**src/rtl/fir_tap_sequencer.sv**
```systemverilog
// fir_tap_sequencer
// Control sequencer for a shared TAPS-tap match-filter MAC datapath. Each
// accepted sample strobe runs one pass: LOAD (write sample, clear accumulator),
// RUN (one MAC per tap), DRAIN (flush datapath pipeline), DONE (result valid,
// advance the circular-buffer write slot). Strobes that arrive mid-pass are
// dropped, flagged and counted.
//
// Ports:
//   clock        system clock
//   reset        synchronous active-high reset
//   ready        new-sample strobe (one cycle)
//   enable       gates ready; a running pass always completes
//   overrun_clr  clears the sticky overrun flag (a same-cycle new drop wins)
//   sample_we    write input sample into slot offset (LOAD)
//   acc_clear    zero the accumulator (LOAD)
//   mac_en       accumulate product for current index (RUN)
//   index        tap index / coefficient ROM address
//   offset       circular-buffer slot of the newest sample
//   y_valid      one-cycle pulse, datapath output final (DONE)
//   busy         high in every state except IDLE
//   overrun      sticky: a ready strobe was dropped
//   drop_count   saturating count of dropped strobes
module fir_tap_sequencer #(
  parameter int TAPS  = 128,
  parameter int IDX_W = 7,
  parameter int PIPE  = 2
) (
  input  logic             clock,
  input  logic             reset,
  input  logic             ready,
  input  logic             enable,
  input  logic             overrun_clr,
  output logic             sample_we,
  output logic             acc_clear,
  output logic             mac_en,
  output logic [IDX_W-1:0] index,
  output logic [IDX_W-1:0] offset,
  output logic             y_valid,
  output logic             busy,
  output logic             overrun,
  output logic [7:0]       drop_count
);

  localparam int DW = (PIPE > 1) ? $clog2(PIPE) : 1;

  typedef enum logic [2:0] {
    IDLE,
    LOAD,
    RUN,
    DRAIN,
    DONE
  } state_t;

  state_t           state_q, state_d;
  logic [IDX_W-1:0] index_q, index_d;
  logic [IDX_W-1:0] offset_q, offset_d;
  logic [DW-1:0]    drain_q, drain_d;
  logic             overrun_q, overrun_d;
  logic [7:0]       drop_q, drop_d;
  logic             sample_we_q, sample_we_d;
  logic             acc_clear_q, acc_clear_d;
  logic             mac_en_q, mac_en_d;
  logic             y_valid_q, y_valid_d;
  logic             busy_q, busy_d;
  logic             drop_strobe;

  always_comb begin
    state_d     = state_q;
    index_d     = '0;
    offset_d    = offset_q;
    drain_d     = '0;
    drop_strobe = ready && enable && (state_q != IDLE);

    case (state_q)
      IDLE: begin
        if (ready && enable) state_d = LOAD;
      end
      LOAD: begin
        state_d = RUN;
      end
      RUN: begin
        if (index_q == IDX_W'(TAPS - 1)) begin
          state_d = (PIPE == 0) ? DONE : DRAIN;
        end else begin
          index_d = index_q + 1'b1;
        end
      end
      DRAIN: begin
        if (drain_q == DW'(PIPE - 1)) state_d = DONE;
        else                          drain_d = drain_q + 1'b1;
      end
      DONE: begin
        offset_d = (offset_q == IDX_W'(TAPS - 1)) ? '0 : offset_q + 1'b1;
        state_d  = IDLE;
      end
      default: state_d = IDLE;
    endcase

    // Set has priority over clear so a drop in the clearing cycle is not lost.
    if (drop_strobe)      overrun_d = 1'b1;
    else if (overrun_clr) overrun_d = 1'b0;
    else                  overrun_d = overrun_q;

    drop_d = (drop_strobe && (drop_q != 8'hFF)) ? drop_q + 8'd1 : drop_q;

    // Decoded from the next state so each flop is high exactly in its state.
    sample_we_d = (state_d == LOAD);
    acc_clear_d = (state_d == LOAD);
    mac_en_d    = (state_d == RUN);
    y_valid_d   = (state_d == DONE);
    busy_d      = (state_d != IDLE);
  end

  always_ff @(posedge clock) begin
    if (reset) begin
      state_q     <= IDLE;
      index_q     <= '0;
      offset_q    <= '0;
      drain_q     <= '0;
      overrun_q   <= 1'b0;
      drop_q      <= '0;
      sample_we_q <= 1'b0;
      acc_clear_q <= 1'b0;
      mac_en_q    <= 1'b0;
      y_valid_q   <= 1'b0;
      busy_q      <= 1'b0;
    end else begin
      state_q     <= state_d;
      index_q     <= index_d;
      offset_q    <= offset_d;
      drain_q     <= drain_d;
      overrun_q   <= overrun_d;
      drop_q      <= drop_d;
      sample_we_q <= sample_we_d;
      acc_clear_q <= acc_clear_d;
      mac_en_q    <= mac_en_d;
      y_valid_q   <= y_valid_d;
      busy_q      <= busy_d;
    end
  end

  assign sample_we  = sample_we_q;
  assign acc_clear  = acc_clear_q;
  assign mac_en     = mac_en_q;
  assign index      = index_q;
  assign offset     = offset_q;
  assign y_valid    = y_valid_q;
  assign busy       = busy_q;
  assign overrun    = overrun_q;
  assign drop_count = drop_q;

endmodule

```
**config.mk**
```make
export PLATFORM = ihp-sg13g2
export DESIGN_NAME = fir_tap_sequencer
export DESIGN_NICKNAME = d
export VERILOG_FILES = /design/src/rtl/fir_tap_sequencer.sv
export SDC_FILE = /design/constraint.sdc
export NUM_CORES = 1
export LEC_CHECK = 0
export ABC_AREA = 1
export BUFFER_PORTS_ARGS = -buffer_cell sg13g2_buf_2
export CAP_MARGIN = 20
export CORE_MARGIN = 35
export CORE_UTILIZATION = 25
export DETAILED_ROUTE_END_ITERATION = 10
export PLACE_DENSITY = 0.46
export SETUP_SLACK_MARGIN = 0.15
export SYNTH_ARGS = -nofsm -noshare
export SYNTH_HDL_FRONTEND = slang
export SYNTH_SLANG_ARGS = --single-unit
```
**constraint.sdc**
```tcl
create_clock -name clock -period 2.2 [get_ports clock]
set_clock_uncertainty 0.05 [all_clocks]
set_input_delay 0 -clock clock [delete_from_list [all_inputs] [get_ports clock]]
set_output_delay 0 -clock clock [all_outputs]
set_load 0.1 [all_outputs]
```
# After elaboration in Yosys (flattened, before gate mapping)
# Index checks and enable logic that the tools add are counted.
[word_totals] regBits=31 output_inout_bits=28 word_cells=42
[classes] n_addsub=4 eq_ne=10 n_mux=7 bitwise_logic=2 n_reduce_logical=9
[ops] operator="$add A7 B1 Y7 const B" count=2
[ops] operator="$eq A7 B7 Y1 const B" count=2
[ops] operator="$pmux W3 S4" count=1
[ops] operator="$eq A3 B2 Y1 const B" count=3
[ops] operator="$mux W3" count=3
[ops] operator="$add A8 B1 Y8 const B" count=1
[ops] operator="$ne A8 B8 Y1 const B" count=1
[ops] operator="$mux W7" count=1
[ops] operator="$eq A3 B1 Y1 const B" count=2
[ops] operator="$eq A3 B3 Y1 const B" count=2
[ops] operator="$reduce_bool A3 Y1" count=2
[ops] operator="$reduce_or A3 Y1" count=2
[ops] operator="$logic_and A1 B1 Y1" count=3
[ops] operator="$logic_not A3 Y1" count=1
[ops] operator="$mux W1" count=2
[ops] operator="$not A1 Y1" count=2
[ops] operator="$reduce_bool A2 Y1" count=1
[ops] operator="$add A1 B1 Y1 const B" count=1

# Longest topological paths before layout
# Gate-level depths: netlist of run 1.
[logic_depth] depth_word=4 depth_mapped=8 mapped_depth_nobuf=8

# Worst setup path after synthesis of run 1
# No wires, ideal clock.
[synth_timing] path_type="register -> register" start="reg drop_q[1] (netlist: drop_count[1])" end="reg drop_q[2] (netlist: drop_count[2])" setup_ns=0.126 arrival_time_ns=1.285 required_time_ns=2.024 setup_slack_ns=0.739 path_stages_with_launch=8 n_path_buf=1 period_less_slack_ns=1.461 cell_sequence="dfrbpq_1 -> nand3_1 -> nor3_2 -> nand4_1 -> buf_4 -> nand2_2 -> nand2_1 -> a21oi_2"
[synth_between] elab_chain_len=2 elab_cells_between_ends=3 cone_classes="1 x add/sub; 1 x eq/ne; 1 x reduce/logical"
[synth_rtl] item="start: declaration" line="59" source="logic [7:0] drop_q, drop_d;"
[synth_rtl] item="start signal: assignment" line="133" source="drop_q <= drop_d;"
[synth_rtl] item="parallel branches: the longest is 2 deep, another holds $add A8 B1 Y8"
# Parallel ways; which one is timed is not known.
# A chain may end at the register's enable or synchronous reset.

# Worst setup path after layout of run 1
[layout_timing] start="reg drop_q[2] (netlist: drop_count[2])" end="reg drop_q[4] (netlist: drop_count[4])"
# Same word-level chain as after synthesis.

==> run summary, run 1 <==
routed wl Metal4 -> 14 µm
cell taking the most area after synthesis -> dfrbpq_1
unrepaired setup endpoints after global routing -> no
final setup violation count -> 0
clk root buf -> buf_4
CTS H-tree lvls -> 3
largest family of logic cells by synthesized area -> simple AND/OR/NAND/NOR gates
drt total wl -> 5.16 mm
n_taps -> 0
Initial Utilization -> 0.260
CTS tree -> built
cells after synthesis -> 156
Worst setup SP type -> flop
pins over their fanout limit -> 0
minimum clock period -> 1440 ps
Max Slew Vio Count -> 0
reg2reg setup slack -> 760 ps
final net count -> 235
DRT iter0 DRCs -> 32
Die Ht -> 172 µm
commonest non-fill, non-tap cells in the layout -> 32 x buf_2, 30 x dfrbpq_1, 30 x tiehi
Compound-Gate Fraction of Synth Area -> 0.0627
Core Area -> 10000 µm²
Detail Route Antenna Nets -> 0
Tcrit/Tclk final -> 0.654
pwr/cell area -> 331 nW/µm²
Pre-antenna DRT Iters -> 4
largest net degree at the start of global routing -> 9
Yosys cell types -> 24
Seq cells post-synth -> 30
Setup TNS Final -> 0 ps
Leakage -> 429 nW
clk slew on worst S/H paths -> 40 ps
initial antenna violation count -> 0
Num Clock Sinks -> 30
DR WL Metal3 -> 2.53 mm
number of global-route vias before repair -> 1208
GRT Residual Overflow -> 0
total CTS buffers -> 9
Worst-Skew Late Latency -> 220 ps
mux share of post-synthesis cell area -> 0
simple-gate share of the synthesized area -> 0.289
GP Congestion -> 0.498
detailed placement HPWL -> 4.14 mm
Slew HR -> 0.833
CP Capture Type -> flop
ant diodes -> 0
post-CTS setup buffer count -> 0
Peak VDD IR -> 1.79 mV
Synth area leaders -> dfrbpq_1 56%, nor2_1 5.6%, nand2_1 4.7%
Global Route Usage Sum -> 0.0254
post-synthesis sequential area ratio -> 0.564
commonest non-fill, non-tap cell in the layout -> buf_2
DR top layer -> Metal4
XOR/XNOR share of the synthesized area -> 0.0279
Worst Path Class, Setup -> reg -> reg
outcome -> completed
Data required, critical path -> 2250 ps
Synth Area per Inst -> 16.7 µm²
Buffers on Ports -> 32
max-cap viol count -> 0
Die X -> 172 µm
top cell type's share of synthesized area -> 0.564
CP max FO -> 8
number of failing hold endpoints at the final stage -> 0
global-route wire length before repair -> 7.80 mm
Metal2 WL -> 2.62 mm
CTS resizes -> 0
Cell Area, Synth -> 2600 µm²
fmax -> 695 MHz
num rows -> 26
Vias -> 1150
Die ar. -> 29600 µm²
clock tree buffer depth -> 2
share of cells above drive strength 1 -> 0.248
Area Growth Syn to Fin -> 26.3%
ys flop type -> dfrbpq_1
Hold WC Path Type -> in -> reg
Synthesis Warnings -> 1
vias per cell -> 5.00
IO Count -> 33
worst-margin pin slew -> 418 ps
WP data arrival -> 1490 ps
Wirelength per Cell -> 22.4 µm
Min Hold Slack -> 85.2 ps
DRC -> 0
[critical path, stage by stage, from the launching register on]
cell and delay (ps):
dfrbpq_1 220, nand3_1 210, nor3_2 130, nand4_1 380
nand2_2 160, nand2_1 90, a21oi_2 70
[report_power, final]
| group | switching, mW | internal [mW] |
|---|---|---|
| Combinational | 0.0399 | 0.0135 |
| Sequential | 0.00330 | 0.746 |
| Clock | 0.134 | 0.152 |
[cells by family (layout without fill, tap and decap cells)]
group                     Yosys count  after routing
DFF                                30             30
buffers and inverters              22             67
other                               1             30
and+or+nand+nor                    83             83
xor gates and xnor gates            5              5
AOI/OAI and AO/OA                  15             15
[flip-flops by register name, indices dropped and copies added (netlist names)]
signal,cells
index,7
offset,7
drop_count,8
acc_clear,1
state_q,3
busy,1
mac_en,1
overrun,1
drain_q,1
[metal layers]
metal	vias to the layer above	track usage
Metal5	-	0
Metal4	0	0
Metal3	2	0.0442
Metal2	496	0.0587
Metal1	652	-
[final timing paths]
path                                                  from                         end  cells past startpoint
worst max register to register  drop_count[2]$_SDFFE_PP0P_  drop_count[4]$_SDFFE_PP0P_                      6
worst min register to register         index[0]$_SDFF_PP0_         index[0]$_SDFF_PP0_                      1
worst max-delay path            drop_count[2]$_SDFFE_PP0P_  drop_count[4]$_SDFFE_PP0P_                      6
worst min-delay path                                 ready        overrun$_SDFFE_PP0P_                      5
[cell usage after synthesis, drive strengths merged, types with 3 or more instances]
| master | count |
|---|---|
| nor2b | 6 |
| nor4 | 3 |
| nand3 | 10 |
| nor2 | 20 |
| xnor2 | 5 |
| dfrbpq | 30 |
| buf | 4 |
| inv | 18 |
| nor3 | 17 |
| nand2 | 20 |
| a21oi | 13 |
[cell type report]
type,count,area (µm²)
clock buffer,9,131
multi-input combinational,103,987
fill,673,6710
clock inverter,2,10.9
timing repair buffer,38,370
tie,30,218
sequential,30,1470
inverter,18,103
[per-stage QoR]
step / setup WS, ps / utilization / total power, mW / cells / area (µm²)
3_5_place_dp: 758 / 0.308 / 0.807 / 215 / 3080
6_report: 760 / 0.329 / 1.09 / 230 / 3290
3_3_place_gp: 818 / 0.308 / 0.807 / 215 / 3080
5_1_grt: 650 / 0.329 / 1.13 / 230 / 3290
4_1_cts: 740 / 0.329 / 1.10 / 230 / 3290
2_1_floorplan: 739 / - / 0.795 / 185 / 2810
[what timing repair did]
item                                   4_1_cts  5_1_grt
hold buffers                                 4        0
endpoints found under the hold margin        5        0
setup endpoints to repair                    0        0
(Power assumes the default switching activity.)
==> run 2: changes to the inputs <==
--- a/config.mk
+++ b/config.mk
@@ -5,7 +5,7 @@
 export SDC_FILE = /design/constraint.sdc
 export NUM_CORES = 1
 export LEC_CHECK = 0
-export ABC_AREA = 1
+export ABC_AREA = 0
 export BUFFER_PORTS_ARGS = -buffer_cell sg13g2_buf_2
 export CAP_MARGIN = 20
 export CORE_MARGIN = 35
==> constraint.sdc (replaced) <==
create_clock -name clock -period 1.4 [get_ports clock]
set_clock_uncertainty 0.05 [all_clocks]
set_input_delay 0 -clock clock [delete_from_list [all_inputs] [get_ports clock]]
set_output_delay 0 -clock clock [all_outputs]
set_load 0.1 [all_outputs]
==> run 2 against run 1 <==
  * Global-route usage down 0.16 points
  * Core utilization rose by 0.43 points
  * Sequential power is 58% higher
  * Largest cell class unchanged
  * Die area fell by 0.57%
  * First-iteration DRC count increased by 53%
  * Power grew 62%
  * Largest power group unchanged
  * Final cell count is 2.6% lower
==> run summary, run 2 <==
outcome -> completed (unchanged)
Hold WC Path Type -> in -> reg (unchanged)
Post-synth top cells -> 30 x dfrbpq_1, 23 x nor2_1, 10 x nand2_1, 9 x a21oi_1, 8 x nor3_1 (was 30 x dfrbpq_1, 20 x nor2_1, 17 x inv_1, 17 x nand2_1, 13 x nor3_1)
max FFs per register -> 8 (unchanged)
CP Capture Type -> flop (unchanged)
clk slew on worst S/H paths -> 40 ps (about the same)
commonest non-fill, non-tap cell in the layout -> buf_2 (unchanged)
DRT iter0 DRCs -> 49 (was 32)
Global Route Usage Sum -> 0.0238 (was 0.0254)
cell depth of the worst hold path -> 4 (was 5)
fmax -> 964 MHz
Combinational Power Share -> 0.050 (was 0.049)
CTS resizes -> 0 (unchanged)
Cell Area, Synth -> 2580 µm² (was 2600 µm²)
worst-margin pin slew -> 276 ps (was 418 ps)
Psw -> 284 µW (was 177 µW)
hold path start -> ready (unchanged)
pins over their fanout limit -> 0 (unchanged)
Synthesis Warnings -> 1 (unchanged)
CTS tree -> built (unchanged)
Hold Path End -> acc_clear$_SDFF_PP0_ (was overrun$_SDFFE_PP0P_)
cells after synthesis -> 144 (was 156)
n_taps -> 0 (unchanged)
post-layout util -> 0.333 (was 0.329)
initial antenna violation count -> 0 (unchanged)
Die X -> 172 µm (about the same)
total CTS buffers -> 9 (unchanged)
Peak VDD IR -> 4.48 mV (was 1.79 mV)
ys flop type -> dfrbpq_1 (unchanged)
top cell type's share of synthesized area -> 0.570 (was 0.564)
Worst Path Class, Setup -> in -> reg (was reg -> reg)
Setup TNS Final -> 0 ps (unchanged)
unrepaired setup endpoints after global routing -> no (unchanged)
Num Clock Sinks -> 30 (unchanged)
Data required, critical path -> 1450 ps (was 2250 ps)
Seq cells post-synth -> 30 (unchanged)
DP Area -> 3070 µm² (was 3080 µm²)
Detail Route Antenna Nets -> 0 (unchanged)
GRT Residual Overflow -> 0 (unchanged)
Core Area -> 9950 µm² (was 10000 µm²)
Buffers on Ports -> 32 (unchanged)
crit-path cells -> dlygate4sd3_1 > buf_2 > nor2_2 > nand3b_1 > buf_1 > nor2_1 (was nand3_1 > nor3_2 > nand4_1 > nand2_2 > nand2_1 > a21oi_2)
FF-to-FF End -> index[3]$_SDFF_PP0_ (was drop_count[4]$_SDFFE_PP0P_)
post-synthesis sequential area ratio -> 0.570 (was 0.564)
Worst-Skew Late Latency -> 220 ps (about the same)
GP Congestion -> 0.493 (was 0.498)
post-CTS setup buffer count -> 0 (unchanged)
Wirelength per Cell -> 22.1 µm (was 22.4 µm)
Die Ht -> 172 µm (about the same)
detailed placement HPWL -> 3.85 mm (was 4.14 mm)
max-cap viol count -> 0 (unchanged)
Int Power -> 1.48 mW (was 911 µW)
CTS H-tree lvls -> 3 (unchanged)
Yosys cell types -> 27 (was 24)
commonest non-fill, non-tap cells in the layout -> 32 x buf_2, 30 x tiehi, 24 x dfrbpq_1 (was 32 x buf_2, 30 x dfrbpq_1, 30 x tiehi)
Switching Fraction -> 0.161 (was 0.163)
CP max FO -> 7 (was 8)
Synth area leaders -> dfrbpq_1 57%, nor2_1 6.5%, xnor2_1 3.9% (was dfrbpq_1 56%, nor2_1 5.6%, nand2_1 4.7%)
Reg-to-Reg Start -> state_q[2]$_SDFF_PP0_ (was drop_count[2]$_SDFFE_PP0P_)
drt total wl -> 4.95 mm (was 5.16 mm)
global-route wire length before repair -> 7.28 mm (was 7.80 mm)
largest net degree at the start of global routing -> 9 (unchanged)
Area Growth Syn to Fin -> 28.6% (was 26.3%)
ant diodes -> 0 (unchanged)
minimum clock period -> 1040 ps
final net count -> 224 (was 235)
CP max-delay cell -> dlygate4sd3_1 (was nand4_1)
Register-to-Register Path Depth -> 4 (was 6)
WP data arrival -> 1080 ps (was 1490 ps)
sequential power share -> 0.669 (was 0.688)
number of failing hold endpoints at the final stage -> 0 (unchanged)
Die ar. -> 29400 µm² (was 29600 µm²)
Pre-antenna DRT Iters -> 4 (unchanged)
reg2reg setup slack -> 390 ps (was 760 ps)
Worst setup SP type -> input pin (was flop)
pwr/cell area -> 531 nW/µm² (was 331 nW/µm²)
cell count after placement -> 204 (was 215)
Leakage -> 423 nW (was 429 nW)
Tcrit/Tclk final -> 0.741
final setup violation count -> 0 (unchanged)
num rows -> 26 (unchanged)
cell taking the most area after synthesis -> dfrbpq_1 (unchanged)
clock tree buffer depth -> 2 (unchanged)
Synth Area per Inst -> 17.9 µm² (was 16.7 µm²)
Vias -> 1095 (was 1150)
share of cells above drive strength 1 -> 0.237 (was 0.248)
fin cells -> 224 (was 230)
Max Slew Vio Count -> 0 (unchanged)
Clk pwr share -> 0.281 (was 0.263)
total power -> 1.76 mW (was 1.09 mW)
clk root buf -> buf_4 (unchanged)
number of global-route vias before repair -> 1124 (was 1208)
post-route cell area -> 3320 µm² (was 3290 µm²)
Initial Utilization -> 0.259 (was 0.260)
crit-path max cell delay -> 360 ps (was 380 ps)
DRC -> 0 (unchanged)
most numerous cell in the Yosys netlist -> dfrbpq_1 (unchanged)
Slew HR -> 0.890 (was 0.833)
vias per cell -> 4.89 (was 5.00)
IO Count -> 33 (unchanged)
==> run 2: worst max-delay path: cells and delay by family <==
| kind | cells | cell delay (ps) |
|---|---|---|
| buffers and inverters | 3 | 630 |
| and+or+nand+nor | 3 | 460 |
==> run 2: area by class of cell <==
cell class,count,area (µm²)
inverters,6,32.7
repair buffers,39,377
clock buffers,14,167
multi-input cells,103,1030
fillers,681,6640
clock inverters,2,10.9
tie cells,30,218
flip-flops and latches,30,1480
==> run 2: how the worst max path moves through the flow <==
stage	start	to	slack [ps]	depth (start not counted)
global placement	state_q[2]$_SDFF_PP0_	index[2]$_SDFF_PP0_	380	4
finish	reset	index[3]$_SDFF_PP0_	360	6
global route	state_q[2]$_SDFF_PP0_	index[3]$_SDFF_PP0_	270	4
detailed placement	state_q[2]$_SDFF_PP0_	index[3]$_SDFF_PP0_	370	4
floorplan	index[2]$_SDFF_PP0_	mac_en$_SDFF_PP0_	150	4
CTS	reset	index[3]$_SDFF_PP0_	340	6
==> run 2: logic make-up (layout without fill, tap and decap cells) <==
kind of cell,after synthesis,count (layout),share of synthesized area
AND/OR/NAND/NOR,78,78,0.281
flip-flops,30,30,0.570
XOR/XNOR,13,13,0.0732
AO/OA/AOI/OAI,11,11,0.0387
buffers and inverters,10,61,0.0274
other,1,30,0.00281
multiplexers,1,1,0.00704
==> run 2: through the flow <==
stage	setup slack [ps]	hold slack, ps
2_1_floorplan	153	89.8
6_report	363	29.2
5_1_grt	274	35.0
3_5_place_dp	374	148
3_3_place_gp	385	145
4_1_cts	345	24.3
==> run 2: power by group through the flow <==
stage | sequential [mW] | clock [mW] | combinational, mW
floorplan | 1.22 | 0 | 0.0379
detailed placement | 1.19 | 0 | 0.0821
finish | 1.18 | 0.494 | 0.0881
global placement | 1.19 | 0 | 0.0823
global route | 1.18 | 0.554 | 0.0961
CTS | 1.18 | 0.520 | 0.0893
==> run 2: timing repair <==
action / CTS / global route
hold endpoints to repair: 5 / 0
endpoints found under the setup margin: 0 / 0
hold buffers: 4 / 0
==> run 2: layer usage <==
metal / GRT usage / wire [µm] / vias up
Metal5: 0 / 0 / -
Metal4: 0 / 14 / 0
Metal3: 0.0362 / 2020 / 3
Metal2: 0.0618 / 2920 / 458
Metal1: - / - / 634
